===== config.mk =====
export PLATFORM = ihp-sg13g2
export DESIGN_NAME = cache_miss_handler_flat
export DESIGN_NICKNAME = d
export VERILOG_FILES = /design/src/rtl/cache_miss_handler_if.sv /design/src/rtl/cache_miss_handler.sv /design/src/flat_wrapper.sv
export SDC_FILE = /design/constraint.sdc
export NUM_CORES = 1
export LEC_CHECK = 0
export BUFFER_PORTS_ARGS = -buffer_cell sg13g2_buf_1
export CAP_MARGIN = 20
export CORE_ASPECT_RATIO = 0.75
export CORE_MARGIN = 25
export CORE_UTILIZATION = 45
export CTS_BUF_LIST = sg13g2_buf_8
export DETAILED_ROUTE_END_ITERATION = 7
export PLACE_DENSITY = 0.7
export REMOVE_ABC_BUFFERS = 1
export SYNTH_ARGS = -nofsm -noshare
export SYNTH_HDL_FRONTEND = slang
export SYNTH_SLANG_ARGS = --single-unit

===== constraint.sdc =====
create_clock -name clk -period 1.4 [get_ports clk]
set_input_delay 0.07 -clock clk [delete_from_list [all_inputs] [get_ports clk]]
set_output_delay 0.07 -clock clk [all_outputs]
set_load 0.03 [all_outputs]

===== src/rtl/cache_miss_handler_if.sv =====
// CPU, cache and memory signals seen by the miss handler, grouped as one bundle.
// master = controller side, slave = CPU/cache/memory side.
interface cache_miss_handler_if #(
  parameter int DATA_WIDTH = 32,
  parameter int ADDR_WIDTH = 8
);
  logic                  cpu_req_valid;
  logic                  cpu_req_ready;
  logic                  cpu_req_we;
  logic [ADDR_WIDTH-1:0] cpu_req_addr;
  logic [DATA_WIDTH-1:0] cpu_req_wdata;
  logic                  cpu_resp_valid;
  logic [DATA_WIDTH-1:0] cpu_resp_rdata;
  logic [ADDR_WIDTH-1:0] cache_addr;
  logic                  cache_we;
  logic [DATA_WIDTH-1:0] cache_wdata;
  logic                  cache_hit;
  logic [DATA_WIDTH-1:0] cache_rdata;
  logic                  mem_req_valid;
  logic                  mem_req_ready;
  logic                  mem_req_we;
  logic [ADDR_WIDTH-1:0] mem_req_addr;
  logic [DATA_WIDTH-1:0] mem_req_wdata;
  logic                  mem_resp_valid;
  logic [DATA_WIDTH-1:0] mem_resp_rdata;

  modport master (
    input  cpu_req_valid, cpu_req_we, cpu_req_addr, cpu_req_wdata,
    input  cache_hit, cache_rdata,
    input  mem_req_ready, mem_resp_valid, mem_resp_rdata,
    output cpu_req_ready, cpu_resp_valid, cpu_resp_rdata,
    output cache_addr, cache_we, cache_wdata,
    output mem_req_valid, mem_req_we, mem_req_addr, mem_req_wdata
  );

  modport slave (
    output cpu_req_valid, cpu_req_we, cpu_req_addr, cpu_req_wdata,
    output cache_hit, cache_rdata,
    output mem_req_ready, mem_resp_valid, mem_resp_rdata,
    input  cpu_req_ready, cpu_resp_valid, cpu_resp_rdata,
    input  cache_addr, cache_we, cache_wdata,
    input  mem_req_valid, mem_req_we, mem_req_addr, mem_req_wdata
  );
endinterface


===== src/rtl/cache_miss_handler.sv =====
// Miss handler for a direct-mapped write-through, no-write-allocate cache:
// read hits from cache, read misses fill the whole line, stores always go to memory.
module cache_miss_handler #(
  parameter int LOG_NUM_LINES  = 2,
  parameter int LOG_NUM_BLOCKS = 1,
  parameter int DATA_WIDTH     = 32,
  parameter int ADDR_WIDTH     = 8
) (
  input logic clk,
  input logic rst,
  cache_miss_handler_if.master bus
);
  localparam int NUM_BLOCKS = 1 << LOG_NUM_BLOCKS;
  localparam int K_W        = (LOG_NUM_BLOCKS > 0) ? LOG_NUM_BLOCKS : 1;
  localparam logic [ADDR_WIDTH-1:0] OFF_MASK = ADDR_WIDTH'(NUM_BLOCKS - 1);

  // Index plus block offset must fit inside the word address.
  if (LOG_NUM_LINES + LOG_NUM_BLOCKS > ADDR_WIDTH) begin : g_cfg_check
    $error("cache_miss_handler: LOG_NUM_LINES + LOG_NUM_BLOCKS exceeds ADDR_WIDTH");
  end

  typedef enum logic [2:0] {
    IDLE, LOOKUP, FILL_REQ, FILL_WAIT, WR_REQ, WR_WAIT, RESP
  } state_t;

  state_t                state;
  logic [K_W-1:0]        k;
  logic                  we_q;
  logic                  wr_hit;
  logic [ADDR_WIDTH-1:0] addr_q;
  logic [DATA_WIDTH-1:0] wdata_q;
  logic [DATA_WIDTH-1:0] resp_word;

  logic [ADDR_WIDTH-1:0] line_base;
  logic [ADDR_WIDTH-1:0] fill_addr;
  logic                  offset_match;
  logic                  last_blk;

  assign line_base    = addr_q & ~OFF_MASK;
  assign fill_addr    = line_base + ADDR_WIDTH'(k);
  assign offset_match = (addr_q & OFF_MASK) == ADDR_WIDTH'(k);
  assign last_blk     = (k == K_W'(NUM_BLOCKS - 1));

  always_ff @(posedge clk) begin
    if (rst) begin
      state              <= IDLE;
      k                  <= '0;
      bus.cpu_req_ready  <= 1'b1;
      bus.cpu_resp_valid <= 1'b0;
      bus.cpu_resp_rdata <= '0;
      bus.cache_addr     <= '0;
      bus.cache_we       <= 1'b0;
      bus.cache_wdata    <= '0;
      bus.mem_req_valid  <= 1'b0;
      bus.mem_req_we     <= 1'b0;
      bus.mem_req_addr   <= '0;
      bus.mem_req_wdata  <= '0;
    end else begin
      // Single-cycle pulses drop back unless a state below re-arms them.
      bus.cache_we       <= 1'b0;
      bus.cpu_resp_valid <= 1'b0;
      bus.cpu_resp_rdata <= '0;
      case (state)
        IDLE: begin
          if (bus.cpu_req_valid) begin
            we_q              <= bus.cpu_req_we;
            addr_q            <= bus.cpu_req_addr;
            wdata_q           <= bus.cpu_req_wdata;
            bus.cache_addr    <= bus.cpu_req_addr;
            bus.cpu_req_ready <= 1'b0;
            state             <= LOOKUP;
          end
        end
        LOOKUP: begin
          if (we_q) begin
            wr_hit            <= bus.cache_hit;
            bus.mem_req_valid <= 1'b1;
            bus.mem_req_we    <= 1'b1;
            bus.mem_req_addr  <= addr_q;
            bus.mem_req_wdata <= wdata_q;
            state             <= WR_REQ;
          end else if (bus.cache_hit) begin
            resp_word <= bus.cache_rdata;
            state     <= RESP;
          end else begin
            k                 <= '0;
            bus.mem_req_valid <= 1'b1;
            bus.mem_req_we    <= 1'b0;
            bus.mem_req_addr  <= line_base;
            bus.cache_addr    <= line_base;
            state             <= FILL_REQ;
          end
        end
        FILL_REQ: begin
          // Address catches up with k after the previous word's write pulse.
          bus.cache_addr <= fill_addr;
          if (bus.mem_req_ready) begin
            bus.mem_req_valid <= 1'b0;
            state             <= FILL_WAIT;
          end
        end
        FILL_WAIT: begin
          if (bus.mem_resp_valid) begin
            bus.cache_we    <= 1'b1;
            bus.cache_wdata <= bus.mem_resp_rdata;
            if (offset_match) resp_word <= bus.mem_resp_rdata;
            if (last_blk) begin
              state <= RESP;
            end else begin
              k                 <= k + K_W'(1);
              bus.mem_req_valid <= 1'b1;
              bus.mem_req_addr  <= fill_addr + ADDR_WIDTH'(1);
              state             <= FILL_REQ;
            end
          end
        end
        WR_REQ: begin
          if (bus.mem_req_ready) begin
            bus.mem_req_valid <= 1'b0;
            bus.mem_req_we    <= 1'b0;
            if (wr_hit) begin
              bus.cache_we    <= 1'b1;
              bus.cache_wdata <= wdata_q;
            end
            state <= WR_WAIT;
          end
        end
        WR_WAIT: begin
          if (bus.mem_resp_valid) begin
            resp_word <= '0;
            state     <= RESP;
          end
        end
        RESP: begin
          bus.cpu_resp_valid <= 1'b1;
          bus.cpu_resp_rdata <= resp_word;
          bus.cpu_req_ready  <= 1'b1;
          state              <= IDLE;
        end
        default: begin
          bus.cpu_req_ready <= 1'b1;
          state             <= IDLE;
        end
      endcase
    end
  end
endmodule


===== src/flat_wrapper.sv =====
// flat-port wrapper written by rule: the top's interface ports become plain ports
module cache_miss_handler_flat 
#(
  parameter int LOG_NUM_LINES  = 2,
  parameter int LOG_NUM_BLOCKS = 1,
  parameter int DATA_WIDTH     = 32,
  parameter int ADDR_WIDTH     = 8
)
  (clk, rst, bus_cpu_req_valid, bus_cpu_req_we, bus_cpu_req_addr, bus_cpu_req_wdata, bus_cache_hit, bus_cache_rdata, bus_mem_req_ready, bus_mem_resp_valid, bus_mem_resp_rdata, bus_cpu_req_ready, bus_cpu_resp_valid, bus_cpu_resp_rdata, bus_cache_addr, bus_cache_we, bus_cache_wdata, bus_mem_req_valid, bus_mem_req_we, bus_mem_req_addr, bus_mem_req_wdata);
  cache_miss_handler_if #(.DATA_WIDTH(DATA_WIDTH), .ADDR_WIDTH(ADDR_WIDTH)) bus_i ();
  input logic clk;
  input logic rst;
  input wire logic [$bits(bus_i.cpu_req_valid)-1:0] bus_cpu_req_valid;
  input wire logic [$bits(bus_i.cpu_req_we)-1:0] bus_cpu_req_we;
  input wire logic [$bits(bus_i.cpu_req_addr)-1:0] bus_cpu_req_addr;
  input wire logic [$bits(bus_i.cpu_req_wdata)-1:0] bus_cpu_req_wdata;
  input wire logic [$bits(bus_i.cache_hit)-1:0] bus_cache_hit;
  input wire logic [$bits(bus_i.cache_rdata)-1:0] bus_cache_rdata;
  input wire logic [$bits(bus_i.mem_req_ready)-1:0] bus_mem_req_ready;
  input wire logic [$bits(bus_i.mem_resp_valid)-1:0] bus_mem_resp_valid;
  input wire logic [$bits(bus_i.mem_resp_rdata)-1:0] bus_mem_resp_rdata;
  output wire logic [$bits(bus_i.cpu_req_ready)-1:0] bus_cpu_req_ready;
  output wire logic [$bits(bus_i.cpu_resp_valid)-1:0] bus_cpu_resp_valid;
  output wire logic [$bits(bus_i.cpu_resp_rdata)-1:0] bus_cpu_resp_rdata;
  output wire logic [$bits(bus_i.cache_addr)-1:0] bus_cache_addr;
  output wire logic [$bits(bus_i.cache_we)-1:0] bus_cache_we;
  output wire logic [$bits(bus_i.cache_wdata)-1:0] bus_cache_wdata;
  output wire logic [$bits(bus_i.mem_req_valid)-1:0] bus_mem_req_valid;
  output wire logic [$bits(bus_i.mem_req_we)-1:0] bus_mem_req_we;
  output wire logic [$bits(bus_i.mem_req_addr)-1:0] bus_mem_req_addr;
  output wire logic [$bits(bus_i.mem_req_wdata)-1:0] bus_mem_req_wdata;
  assign bus_i.cpu_req_valid = bus_cpu_req_valid;
  assign bus_i.cpu_req_we = bus_cpu_req_we;
  assign bus_i.cpu_req_addr = bus_cpu_req_addr;
  assign bus_i.cpu_req_wdata = bus_cpu_req_wdata;
  assign bus_i.cache_hit = bus_cache_hit;
  assign bus_i.cache_rdata = bus_cache_rdata;
  assign bus_i.mem_req_ready = bus_mem_req_ready;
  assign bus_i.mem_resp_valid = bus_mem_resp_valid;
  assign bus_i.mem_resp_rdata = bus_mem_resp_rdata;
  assign bus_cpu_req_ready = bus_i.cpu_req_ready;
  assign bus_cpu_resp_valid = bus_i.cpu_resp_valid;
  assign bus_cpu_resp_rdata = bus_i.cpu_resp_rdata;
  assign bus_cache_addr = bus_i.cache_addr;
  assign bus_cache_we = bus_i.cache_we;
  assign bus_cache_wdata = bus_i.cache_wdata;
  assign bus_mem_req_valid = bus_i.mem_req_valid;
  assign bus_mem_req_we = bus_i.mem_req_we;
  assign bus_mem_req_addr = bus_i.mem_req_addr;
  assign bus_mem_req_wdata = bus_i.mem_req_wdata;
  cache_miss_handler #(.LOG_NUM_LINES(LOG_NUM_LINES), .LOG_NUM_BLOCKS(LOG_NUM_BLOCKS), .DATA_WIDTH(DATA_WIDTH), .ADDR_WIDTH(ADDR_WIDTH)) u_core (.clk(clk), .rst(rst), .bus(bus_i));
endmodule

==> Implementation_results.wiki, run 1 <==
{| class="wikitable"
! Metric !! Value
|-
| Outcome || complete, but fails checks
|-
| Violated checks || fanout limit
|-
| Post-synth cell types || 28
|-
| Required arrival time at the worst endpoint || 1.59 ns
|-
| Fraction of layout instances using a drive strength above 1 || 8.77%
|-
| Remaining antenna violation count || 0
|-
| Number of buffers added by the clock tree synthesis step || 49
|-
| Post-Syn Instances || 794
|-
| Clk sinks || 195
|-
| Worst slack at placement || 0.0652 ns
|-
| Wire length on Metal4 || 348 um
|-
| Number of tap cells added at floorplan || 0
|-
| Maximum capacitance violations || 0
|-
| Sequential-to-total area share from yosys stat || 60.5%
|-
| Relative slew slack || 89.5%
|-
| Core ar. || 34,200 um^2
|-
| Maximum clock path buffer count || 3
|-
| Worst-path cell chain || buf_1, buf_2, xnor2_1, nor2_1, buf_1, mux2_1, nor2_1, nor2_1
|-
| Crit Path Max Fanout || 8
|-
| Number of iterations in the first detailed-routing pass || 4
|-
| Flip-flop and latch count after synthesis || 195
|-
| Crit Path Class || flop to flop
|-
| Largest stage delay on the critical path || 0.24 ns
|-
| Number of antenna violations at the first check in global routing || 0
|-
| Share of the core filled with cells || 62.9%
|-
| Synth area leader || dfrbpq_1
|-
| Setup slack of the critical path after layout || 0.0696 ns
|-
| Wire length the detailed router placed on Metal2 || 19,500 um
|-
| Final count of hold timing violations || 0
|-
| Total congestion overflow after global routing || 0
|-
| Kind of launch point of the worst setup path || flop
|-
| Worst setup skew after layout || 0.00833 ns
|-
| Horizontal die dimension || 266 um
|-
| Cell with the most instances on the worst path || nor2_1
|-
| Wire length reported by the detailed router || 38,200 um
|-
| Die span in y || 212 um
|-
| Measured slew at the worst slew-check pin || 0.263 ns
|-
| Mean Syn Cell Area || 19.9 um^2
|-
| Largest delay share family, worst path || buffers and inverters
|-
| Number of violations reported at the end of detailed-routing iteration 0 || 230
|-
| Post-CTS clock slew at the launch and capture registers of the worst setup and hold paths || 0.03 ns
|-
| Maximum number of pins on one net before global-route repair || 17
|-
| Static Leak || 0.935 uW
|-
| Flop2flop setup slack || 0.07 ns
|-
| Achievable clock frequency || 0.752 GHz
|-
| Final setup violation count || 0
|-
| Top-level port count || 228
|-
| Number of global-route vias before repair || 7,658
|-
| Main synth FF type || dfrbpq_1
|-
| Source-to-sink clock delay at the later pin of the worst-skew pair || 0.31 ns
|-
| Classification of the worst-slack hold path || input pin to flop
|-
| Avg WL per Cell || 27.7 um
|-
| Worst Hold Slack || 0.00944 ns
|-
| Total power divided by cell area || 758 nW/um^2
|-
| Final-stage net count || 1,490
|-
| Starting Density || 46.2%
|-
| Cell with the largest stage delay on the worst path || buf_1
|-
| Detailed-route via count || 7,064
|-
| Total Negative Setup Slacks || 0 ns
|-
| Global-route usage over all layers || 8.80%
|-
| HPWL after detailed placement || 30,800 um
|-
| Kind of end point of the critical path || flop
|-
| Warning count from the yosys run || 1
|-
| Final critical-path required period || 1.33 ns
|-
| DR vias/cell || 5.12
|-
| Clk Tree Root Cell || buf_8
|-
| Layout area overhead || 36.2%
|-
| Overall die area || 56,500 um^2
|-
| CTS tree || done
|-
| Post-synthesis cell area || 15,800 um^2
|-
| Most used standard cell by instance count after synthesis || dfrbpq_1
|-
| Largest vdd supply drop || 22.1 mV
|-
| Number of cell rows || 42
|-
| Final Wtd Congestion || 0.552
|-
| Crit path buffers/inverters || 3
|-
| Count of antenna diodes in the layout || 0
|-
| Commonest cells post-synth || dfrbpq_1 (195), nor2_1 (88), nand2_1 (82)
|-
| Area share of the largest cell type after synthesis || 60.5%
|-
| Routed length on Metal3 || 18,300 um
|-
| Total of fill cells in the finished design || 1,691
|-
| Number of H-tree levels || 5
|-
| Final count of pins violating max slew || 0
|-
| Biggest area contributors in the synthesized netlist || dfrbpq_1 (60%), mux2_1 (9.0%), a21oi_1 (4.6%), nor2_1 (4.0%), nand2_1 (3.8%)
|-
| Remaining routing DRC violations || 0
|-
| Pins over their fanout limit || 1
|-
| Critical path data arrival time || 1.52 ns
|-
| Global-route wire length before repair || 56,100 um
|-
| Final Cycle Share || 95.0%
|-
| IO Port Bufs || 227
|}
repair_timing:
item                                   CTS  global route
hold buffers                            69             2
resized for setup                        0            10
setup endpoints to repair                0            36
setup buffers                            0             0
endpoints found under the hold margin   65             2
per-layer routing:
metal	vias up	global-route usage (%)	part of all wire [%]
Metal5	-	0	0
Metal4	0	0.0534	0.91
Metal3	74	15.3	48
Metal2	3153	20.3	51
Metal1	3837	-	-
state kept, by name, indices dropped and copies added (netlist names):
name	flops
u_core.resp_word	32
u_core.wr_hit	1
u_core.addr_q	8
u_core.bus.cpu_req_ready	1
u_core.bus.mem_req_wdata	32
u_core.bus.cpu_resp_valid	1
u_core.bus.cpu_resp_rdata	32
u_core.bus.mem_req_valid	1
u_core.bus.cache_addr	8
u_core.k	1
u_core.bus.cache_wdata	32
u_core.bus.cache_we	1
u_core.we_q	1
u_core.state	3
u_core.bus.mem_req_we	1
u_core.bus.mem_req_addr	8
u_core.wdata_q	32
per-stage QoR:
stage / std cells / total power [uW] / area (um^2)
final: 1380 / 16300 / 21500
after global routing: 1380 / 16900 / 21500
after CTS: 1378 / 16300 / 21400
after detailed placement: 1257 / 12100 / 19100
after global placement: 1257 / 12000 / 19100
after floorplan: 926 / 11200 / 16500
cell usage in the layout (no fill, tap or decap), drive strengths merged, types with 25 or more instances in the layout:
cell         count
tiehi          195
o21ai           25
dlygate4sd3     71
dfrbpq         195
mux2            78
nand2           82
and2            36
buf            380
a21oi           80
a22oi           39
nor3            37
nor2b           37
nor2            89
kinds of logic (layout without fill, tap and decap cells):
| family | count (synthesis) | in the layout | synth area share, % |
|---|---|---|---|
| mux | 78 | 78 | 8.96 |
| other cells | 1 | 195 | 0.0459 |
| xor+xnor | 6 | 6 | 0.551 |
| flops | 195 | 195 | 60.5 |
| simple gates | 296 | 296 | 16.5 |
| compound gates | 146 | 146 | 8.88 |
| buf+inv | 72 | 464 | 4.63 |
area by class of cell:
| class | count | area (um^2) | area share (%) |
|---|---|---|---|
| inverter | 10 | 54.4 | 0.253 |
| clock inverter | 3 | 16.3 | 0.0759 |
| multi-input combinational | 526 | 5520 | 25.7 |
| clock buffer | 49 | 1160 | 5.37 |
| tie | 195 | 1420 | 6.58 |
| sequential | 195 | 9550 | 44.4 |
| timing repair buffer | 402 | 3800 | 17.7 |
report_power, final:
part | internal, uW | switching [uW]
logic | 1150 | 1330
registers | 9200 | 496
clock network | 2570 | 1570
total | 12900 | 3390
worst paths after layout:
path                                      startpoint                             to  depth (start not counted)
worst max-delay path                 u_core.state[1]       u_core.bus.cache_addr[2]                          8
worst min-delay path              bus_cache_rdata[8]            u_core.resp_word[8]                          3
worst max register to register       u_core.state[1]       u_core.bus.cache_addr[2]                          8
worst min register to register  u_core.resp_word[26]  u_core.bus.cpu_resp_rdata[26]                          1
worst register-to-register path, stage delays in order, from the launching register on:
cell and delay [ns]:
dfrbpq_1 0.18, buf_1 0.15, buf_2 0.17, xnor2_1 0.09, nor2_1 0.05, buf_1 0.24, mux2_1 0.23, nor2_1 0.06
nor2_1 0.05
No activity file was read; power rests on OpenSTA's default activity.
==> run 2: changes to the inputs <==
--- a/config.mk
+++ b/config.mk
@@ -5,6 +5,7 @@
 export SDC_FILE = /design/constraint.sdc
 export NUM_CORES = 1
 export LEC_CHECK = 0
+export ABC_AREA = 1
 export BUFFER_PORTS_ARGS = -buffer_cell sg13g2_buf_1
 export CAP_MARGIN = 20
 export CORE_ASPECT_RATIO = 0.75
@@ -12,8 +13,9 @@
 export CORE_UTILIZATION = 45
 export CTS_BUF_LIST = sg13g2_buf_8
 export DETAILED_ROUTE_END_ITERATION = 7
-export PLACE_DENSITY = 0.7
+export PLACE_DENSITY = 0.71
 export REMOVE_ABC_BUFFERS = 1
+export SKIP_LAST_GASP = 1
 export SYNTH_ARGS = -nofsm -noshare
 export SYNTH_HDL_FRONTEND = slang
 export SYNTH_SLANG_ARGS = --single-unit
==> run 2 against run 1 <==
The run still ends with fanout limit unresolved. Synthesized cell count is 7.9% higher. Setup slack better by 0.034 ns. Combinational power is 100% higher. Critical path type unchanged. Non-clock buffer count is 40 higher. Flip-flop and latch count stayed put. Utilization is 2.6 points higher.
==> Implementation_results.wiki, run 2 <==
{| class="wikitable"
! Metric !! Value
|-
| Outcome || complete, but fails checks
|-
| Violated checks || fanout limit
|-
| IO Port Bufs || 227 (unchanged)
|-
| Kind of launch point of the worst setup path || flop
|-
| Worst slack at placement || -0.0261 ns (-0.0913 ns)
|-
| Wire length on Metal4 || 1320 um (+280%)
|-
| Clk Tree Root Cell || buf_8
|-
| Crit path buffers/inverters || 4 (+1)
|-
| Main synth FF type || dfrbpq_1
|-
| Routed length on Metal3 || 17,000 um (-7.3%)
|-
| Largest vdd supply drop || 14.1 mV (-36%)
|-
| Post-Syn Instances || 857 (+7.9%)
|-
| Number of antenna violations at the first check in global routing || 0 (unchanged)
|-
| Remaining antenna violation count || 0 (unchanged)
|-
| Synth area leader || dfrbpq_1
|-
| CTS tree || done
|-
| Final-stage net count || 1,590 (+6.7%)
|-
| Number of buffers added by the clock tree synthesis step || 49 (unchanged)
|-
| Mean Syn Cell Area || 17.8 um^2 (-11%)
|-
| Overall die area || 54,900 um^2 (-2.8%)
|-
| Number of cells in the finished layout apart from fillers || 1,480 (+7.2%)
|-
| Top metal layer carrying routed signals || Metal5
|-
| Relative slew slack || 90.4% (+0.89 points)
|-
| Biggest area contributors in the synthesized netlist || dfrbpq_1 (63%), a21oi_1 (9.6%), o21ai_1 (7.4%), nor2_1 (4.0%), nand2_1 (2.9%)
|-
| Setup slack of the critical path after layout || 0.104 ns (+0.0340 ns)
|-
| Post-CTS clock slew at the launch and capture registers of the worst setup and hold paths || 0.03 ns (about the same)
|-
| Required arrival time at the worst endpoint || 1.57 ns (-0.02 ns)
|-
| Worst-path cell chain || inv_1, nand3_1, inv_1, o21ai_1, nand4_1, buf_2, buf_2, o21ai_1
|-
| Final count of pins violating max slew || 0 (unchanged)
|-
| Most common cell after layout, fill and taps aside || buf_1
|-
| Largest delay share family, worst path || buffers and inverters
|-
| Total Negative Setup Slacks || 0 ns (unchanged)
|-
| Final count of hold timing violations || 0 (unchanged)
|-
| Commonest cells after routing, fill and taps aside || buf_1 (310), tiehi (195), dfrbpq_1 (193)
|-
| Worst setup skew after layout || 0.00895 ns (+0.000623 ns)
|-
| Cell with the largest stage delay on the worst path || dfrbpq_2
|-
| Pins over their fanout limit || 1 (unchanged)
|-
| Kind of end point of the critical path || flop
|-
| Measured slew at the worst slew-check pin || 0.241 ns (-0.0222 ns)
|-
| Core ar. || 32,800 um^2 (-4.1%)
|-
| Crit Path Class || flop to flop
|-
| Commonest cells post-synth || dfrbpq_1 (195), a21oi_1 (162), o21ai_1 (124)
|-
| Global-route usage over all layers || 8.93% (+0.13 points)
|-
| Final critical-path required period || 1.30 ns (-0.0340 ns)
|-
| Number of violations reported at the end of detailed-routing iteration 0 || 352 (+53%)
|-
| Worst Hold Slack || 0.0206 ns (+0.0112 ns)
|-
| Fraction of layout instances using a drive strength above 1 || 6.42% (-2.3 points)
|-
| Number of tap cells added at floorplan || 0 (unchanged)
|-
| Layout area overhead || 40.9%
|-
| Wire length reported by the detailed router || 38,100 um (-0.18%)
|-
| Number of H-tree levels || 5 (unchanged)
|-
| HPWL after detailed placement || 29,600 um (-3.6%)
|-
| Clk sinks || 195 (unchanged)
|-
| Total of fill cells in the finished design || 1,575 (-6.9%)
|-
| Sequential-to-total area share from yosys stat || 62.7% (+2.2 points)
|-
| Avg WL per Cell || 25.7 um (-6.9%)
|-
| Top-level port count || 228 (unchanged)
|-
| Horizontal die dimension || 262 um (-1.5%)
|-
| Wire length the detailed router placed on Metal2 || 19,700 um (+1.2%)
|-
| Maximum number of pins on one net before global-route repair || 17 (unchanged)
|-
| Final Cycle Share || 92.6% (-2.4 points)
|-
| Critical path data arrival time || 1.46 ns (-0.06 ns)
|-
| Maximum capacitance violations || 0 (unchanged)
|-
| Total congestion overflow after global routing || 0 (unchanged)
|-
| Classification of the worst-slack hold path || input pin to flop
|-
| Area share of the largest cell type after synthesis || 62.7% (+2.2 points)
|-
| Flip-flop and latch count after synthesis || 195 (unchanged)
|-
| Number of cell rows || 41 (-2.4%)
|-
| Most used standard cell by instance count after synthesis || dfrbpq_1
|-
| Static Leak || 0.859 uW (-8.1%)
|-
| Maximum clock path buffer count || 3 (unchanged)
|-
| DR vias/cell || 5.24 (+2.4%)
|-
| Remaining routing DRC violations || 0 (unchanged)
|-
| Number of iterations in the first detailed-routing pass || 5 (+1)
|-
| Count of antenna diodes in the layout || 0 (unchanged)
|-
| Starting Density || 46.4% (+0.27 points)
|-
| Warning count from the yosys run || 1 (unchanged)
|-
| Post-synthesis cell area || 15,200 um^2 (-3.6%)
|-
| Global-route wire length before repair || 56,300 um (+0.27%)
|-
| Source-to-sink clock delay at the later pin of the worst-skew pair || 0.31 ns (about the same)
|-
| Final Wtd Congestion || 0.571 (+3.5%)
|-
| Crit Path Max Fanout || 8 (unchanged)
|-
| Post-synth cell types || 28 (unchanged)
|-
| Cell Count Post-Placement || 1,323 (+5.3%)
|-
| Final setup violation count || 0 (unchanged)
|-
| Number of global-route vias before repair || 7,923 (+3.5%)
|-
| Die span in y || 209 um (-1.4%)
|-
| Total power divided by cell area || 916 nW/um^2 (+21%)
|-
| Largest stage delay on the critical path || 0.23 ns (about the same)
|-
| Detailed-route via count || 7,761 (+9.9%)
|-
| Achievable clock frequency || 0.771 GHz (+2.6%)
|}
==> run 2: cell types whose count changed after synthesis, moves of 21 or more <==
cell     before  now
a21oi_1      80  162
and2_1       36    1
o21ai_1      25  124
mux2_1       78    1
nor3_2       25    2
nand2_1      82   61
inv_1        10   64
==> run 2: cells by family (layout without fill, tap and decap cells) <==
group	after synthesis	in the layout	synth area share (%)
AOI/OAI and AO/OA	321	321	19.6
and+or+nand+nor	203	203	10.5
DFF	195	195	62.7
buffers and inverters	131	560	6.56
xor gates and xnor gates	5	5	0.476
other	1	195	0.0476
muxes	1	1	0.119
==> run 2: worst paths after layout <==
path	from	endpoint	slack, ns	cells past startpoint
setup / recovery	u_core.state[2]	u_core.resp_word[2]	0.10	8
hold / removal	bus_cache_rdata[30]	u_core.resp_word[30]	0.02	3
setup reg to reg	u_core.state[2]	u_core.resp_word[2]	0.10	8
hold reg to reg	u_core.resp_word[22]	u_core.bus.cpu_resp_rdata[22]	0.27	1
==> run 2: repair_timing <==
item	CTS	global route
setup buffers	0	3
endpoints found under the hold margin	104	1
pin swaps	0	3
gates resized for setup	5	17
hold buffers	101	1
setup endpoints to repair	12	81
==> run 2: power breakdown <==
part	total [uW]	switching, uW	internal [uW]
clock network	4120	1540	2570
registers	10500	560	9980
logic	5000	3220	1780
total	19700	5330	14300
==> run 2: final cells by class <==
| cell class | instances | area [um^2] | area share (%) |
|---|---|---|---|
| Tie cell | 195 | 1420 | 6.59 |
| Clock buffer | 49 | 1160 | 5.39 |
| Clock inverter | 3 | 16.3 | 0.0761 |
| Multi-Input combinational cell | 530 | 4690 | 21.9 |
| Sequential cell | 195 | 9560 | 44.5 |
| Timing Repair Buffer | 442 | 4260 | 19.9 |
| Inverter | 66 | 365 | 1.70 |
==> run 2: metal layers <==
metal	track usage, %	vias up
Metal1	-	4091
Metal2	21.7	3447
Metal3	14.6	218
Metal4	0.0622	5
Metal5	0	-
==> run 2: tightest hold or removal path, delay by kind of cell <==
family / cells / cell delay [ns]
AOI/OAI and AO/OA: 2 / 0.16
buffers and inverters: 1 / 0.05
==> run 2: stage by stage <==
step	cell area, um^2	utilization, %	total power, uW
global placement	18600	56.6	15200
floorplan	16000	-	13500
finish	21500	65.4	19700
detailed placement	18600	56.6	15300
CTS	21400	65.2	19600
global route	21500	65.4	20600
==> run 3: changes to the inputs <==
--- a/config.mk
+++ b/config.mk
@@ -5,7 +5,6 @@
 export SDC_FILE = /design/constraint.sdc
 export NUM_CORES = 1
 export LEC_CHECK = 0
-export ABC_AREA = 1
 export BUFFER_PORTS_ARGS = -buffer_cell sg13g2_buf_1
 export CAP_MARGIN = 20
 export CORE_ASPECT_RATIO = 0.75
@@ -13,7 +12,7 @@
 export CORE_UTILIZATION = 45
 export CTS_BUF_LIST = sg13g2_buf_8
 export DETAILED_ROUTE_END_ITERATION = 7
-export PLACE_DENSITY = 0.71
+export PLACE_DENSITY = 0.7
 export REMOVE_ABC_BUFFERS = 1
 export SKIP_LAST_GASP = 1
 export SYNTH_ARGS = -nofsm -noshare
==> run 3 against run 2 <==
The run still ends with fanout limit unresolved. Utilization down 2.6 points. Largest cell class unchanged. Hold slack got worse by 0.011 ns. Non-clock buffer count decreased by 40. Total power shrank 17%. Register-to-register slack got worse by 0.04 ns.
==> Implementation_results.wiki, run 3 (synthesized netlist as in run 1, its figures left out) <==
{| class="wikitable"
! Metric !! Value
|-
| Global-route wire length before repair || 56,100 um (-0.27%)
|-
| Non-Filler Cell Area, Final || 21,500 um^2 (+0.20%)
|-
| Count of antenna diodes in the layout || 0 (unchanged)
|-
| Horizontal die dimension || 266 um (+1.5%)
|-
| Number of violations reported at the end of detailed-routing iteration 0 || 229 (-35%)
|-
| Achievable clock frequency || 0.751 GHz (-2.7%)
|-
| Number of global-route vias before repair || 7,658 (-3.3%)
|-
| Maximum capacitance violations || 0 (unchanged)
|-
| Total of fill cells in the finished design || 1,693 (+7.5%)
|-
| Total congestion overflow after global routing || 0 (unchanged)
|-
| Worst setup skew after layout || 0.00833 ns (-0.000623 ns)
|-
| IO Port Bufs || 227 (unchanged)
|-
| Switching share of power || 20.8% (-6.3 points)
|-
| Die span in y || 212 um (+1.4%)
|-
| HPWL after detailed placement || 30,800 um (+3.8%)
|-
| Number of iterations in the first detailed-routing pass || 4 (-1)
|-
| Cell depth of the worst flop-to-flop path || 7 (-1)
|-
| Crit Path Class || flop to flop
|-
| Detailed-route via count || 7,068 (-8.9%)
|-
| Total power divided by cell area || 758 nW/um^2 (-17%)
|-
| DR vias/cell || 5.12 (-2.3%)
|-
| Pwr Total || 16,300 uW (-17%)
|-
| Crit Path Max Fanout || 8 (unchanged)
|-
| Measured slew at the worst slew-check pin || 0.263 ns (+0.0222 ns)
|-
| Post-CTS clock slew at the launch and capture registers of the worst setup and hold paths || 0.03 ns (about the same)
|-
| Final count of hold timing violations || 0 (unchanged)
|-
| Final-stage net count || 1,490 (-6.3%)
|-
| Final count of pins violating max slew || 0 (unchanged)
|-
| Avg WL per Cell || 27.7 um (+7.4%)
|-
| Clk sinks || 195 (unchanged)
|-
| Clock network power share || 25.4% (+4.5 points)
|-
| Hold Crit Start || bus_cache_rdata[8]
|-
| Remaining routing DRC violations || 0 (unchanged)
|-
| Flop2flop setup slack || 0.07 ns (-0.04 ns)
|-
| Largest vdd supply drop || 22.1 mV (+56%)
|-
| Number of buffers added by the clock tree synthesis step || 49 (unchanged)
|-
| Clk Tree Root Cell || buf_8
|-
| Number of H-tree levels || 5 (unchanged)
|-
| Pins over their fanout limit || 1 (unchanged)
|-
| Final critical-path required period || 1.33 ns (+0.0355 ns)
|-
| Relative slew slack || 89.5% (-0.89 points)
|-
| Final Cycle Share || 95.1% (+2.5 points)
|-
| Storage element area || 9550 um^2 (about the same)
|-
| Static Leak || 0.934 uW (+8.8%)
|-
| Layout area overhead || 36.1%
|-
| Setup repair after global routing missed its margin || true
|-
| Worst Hold Slack || 0.00937 ns (-0.0112 ns)
|-
| Total internal power || 12,900 uW (-9.8%)
|-
| Global-route usage over all layers || 8.80% (-0.13 points)
|-
| Overall die area || 56,500 um^2 (+2.9%)
|-
| Combinational Power Share || 15.2% (-10 points)
|-
| Wire length reported by the detailed router || 38,200 um (+0.18%)
|-
| Worst Hold End || u_core.resp_word[8]
|-
| Most common cell after layout, fill and taps aside || buf_1
|-
| Required arrival time at the worst endpoint || 1.58 ns (about the same)
|-
| Number of cell rows || 42 (+2.4%)
|-
| Fraction of layout instances using a drive strength above 1 || 8.77% (+2.3 points)
|-
| Final Wtd Congestion || 0.552 (-3.4%)
|-
| Outcome || complete, but fails checks
|-
| Sw Pwr || 3390 uW (-36%)
|-
| Flop pwr share || 59.5% (+5.9 points)
|-
| Number of tap cells added at floorplan || 0 (unchanged)
|-
| Cell Count Post-Placement || 1,257 (-5.0%)
|-
| Final setup violation count || 0 (unchanged)
|-
| CTS tree || done
|-
| Violated checks || fanout limit
|-
| Number of antenna violations at the first check in global routing || 0 (unchanged)
|-
| Number of cells in the finished layout apart from fillers || 1,380 (-6.8%)
|-
| Worst r2r dst || u_core.wdata_q[24]
|-
| RR Startpoint || u_core.state[1]
|-
| Hold Path Stages || 3 (unchanged)
|-
| Core ar. || 34,200 um^2 (+4.3%)
|-
| Kind of end point of the critical path || flop
|-
| Starting Density || 46.2% (-0.27 points)
|-
| Remaining antenna violation count || 0 (unchanged)
|-
| Classification of the worst-slack hold path || input pin to flop
|-
| Maximum number of pins on one net before global-route repair || 17 (unchanged)
|-
| Source-to-sink clock delay at the later pin of the worst-skew pair || 0.31 ns (about the same)
|-
| Cell area after placement || 19,100 um^2 (+3.2%)
|-
| Commonest cells after routing, fill and taps aside || buf_1 (292), dfrbpq_1 (195), tiehi (195)
|-
| Maximum clock path buffer count || 3 (unchanged)
|-
| Kind of launch point of the worst setup path || flop
|-
| Critical path data arrival time || 1.52 ns (+0.06 ns)
|-
| Top-level port count || 228 (unchanged)
|-
| Area used by multi-input combinational logic || 5520 um^2 (+18%)
|}
-- run 3: cell count changes in the layout (fill, tap and decap cells not counted), moves of 7 or more --
| cell | change |
|---|---|
| a21oi_1 | -82 |
| nor3_1 | +9 |
| nor3_2 | +23 |
| mux2_1 | +77 |
| buf_1 | -18 |
| and2_1 | +35 |
| nand2_1 | +21 |
| o21ai_1 | -99 |
| dlygate4sd3_1 | -31 |
| nand3_1 | -7 |
| inv_1 | -53 |
-- run 3: power groups by stage --
stage	clock network (uW)	logic, uW	registers, uW
after floorplan	0	1330	9870
after global placement	0	2270	9720
after detailed placement	0	2320	9770
after CTS	4190	2460	9700
after global routing	4420	2710	9800
final	4140	2470	9700
-- run 3: per-stage QoR --
step	worst slack [ns]	util [%]	setup TNS [ns]
after floorplan	-1.86	-	-125.92
after global placement	0.0996	56.0	0
after detailed placement	0.0652	56.0	0
after CTS	0.0487	62.7	0
after global routing	-0.0387	62.9	-0.387
final	0.0681	62.9	0
-- run 3: timing repair --
action / in CTS / in global routing
hold buffers: 69 / 2
setup endpoints to repair: 0 / 36
endpoints found under the hold margin: 65 / 2
setup buffers: 0 / 0
resized for setup: 0 / 9
-- run 3: worst max-delay path by stage --
stage / to / from / slack [ns] / cells after the start
floorplan: u_core.bus.cache_wdata[10] / u_core.state[2] / -1.86 / 5
global placement: u_core.bus.cache_wdata[27] / u_core.state[2] / 0.1 / 7
detailed placement: u_core.bus.cache_wdata[20] / u_core.state[2] / 0.07 / 7
CTS: u_core.bus.cache_wdata[14] / u_core.state[2] / 0.05 / 7
global route: u_core.wdata_q[1] / u_core.state[1] / -0.04 / 7
finish: u_core.wdata_q[24] / u_core.state[1] / 0.07 / 7
-- run 3: area by class of cell --
class                      count  area share (%)
clock inverter                 3          0.0759
multi-input combinational    526            25.7
tie                          195            6.58
inverter                      10           0.253
sequential                   195            44.4
clock buffer                  49            5.37
timing repair buffer         402            17.6
-- run 3: worst max-delay path: stages (launching register included) --
cell,delay (ns)
dfrbpq_1,0.17
buf_1,0.13
nor2_2,0.12
nand3_1,0.13
nor2_1,0.16
buf_8,0.14
buf_2,0.17
mux2_1,0.19
-- run 3: metal layers --
metal	up-vias	wire length, um	global-route usage (%)
Metal1	3837	-	-
Metal2	3155	19500	20.3
Metal3	76	18300	15.3
Metal4	0	354	0.0534
Metal5	-	0	0
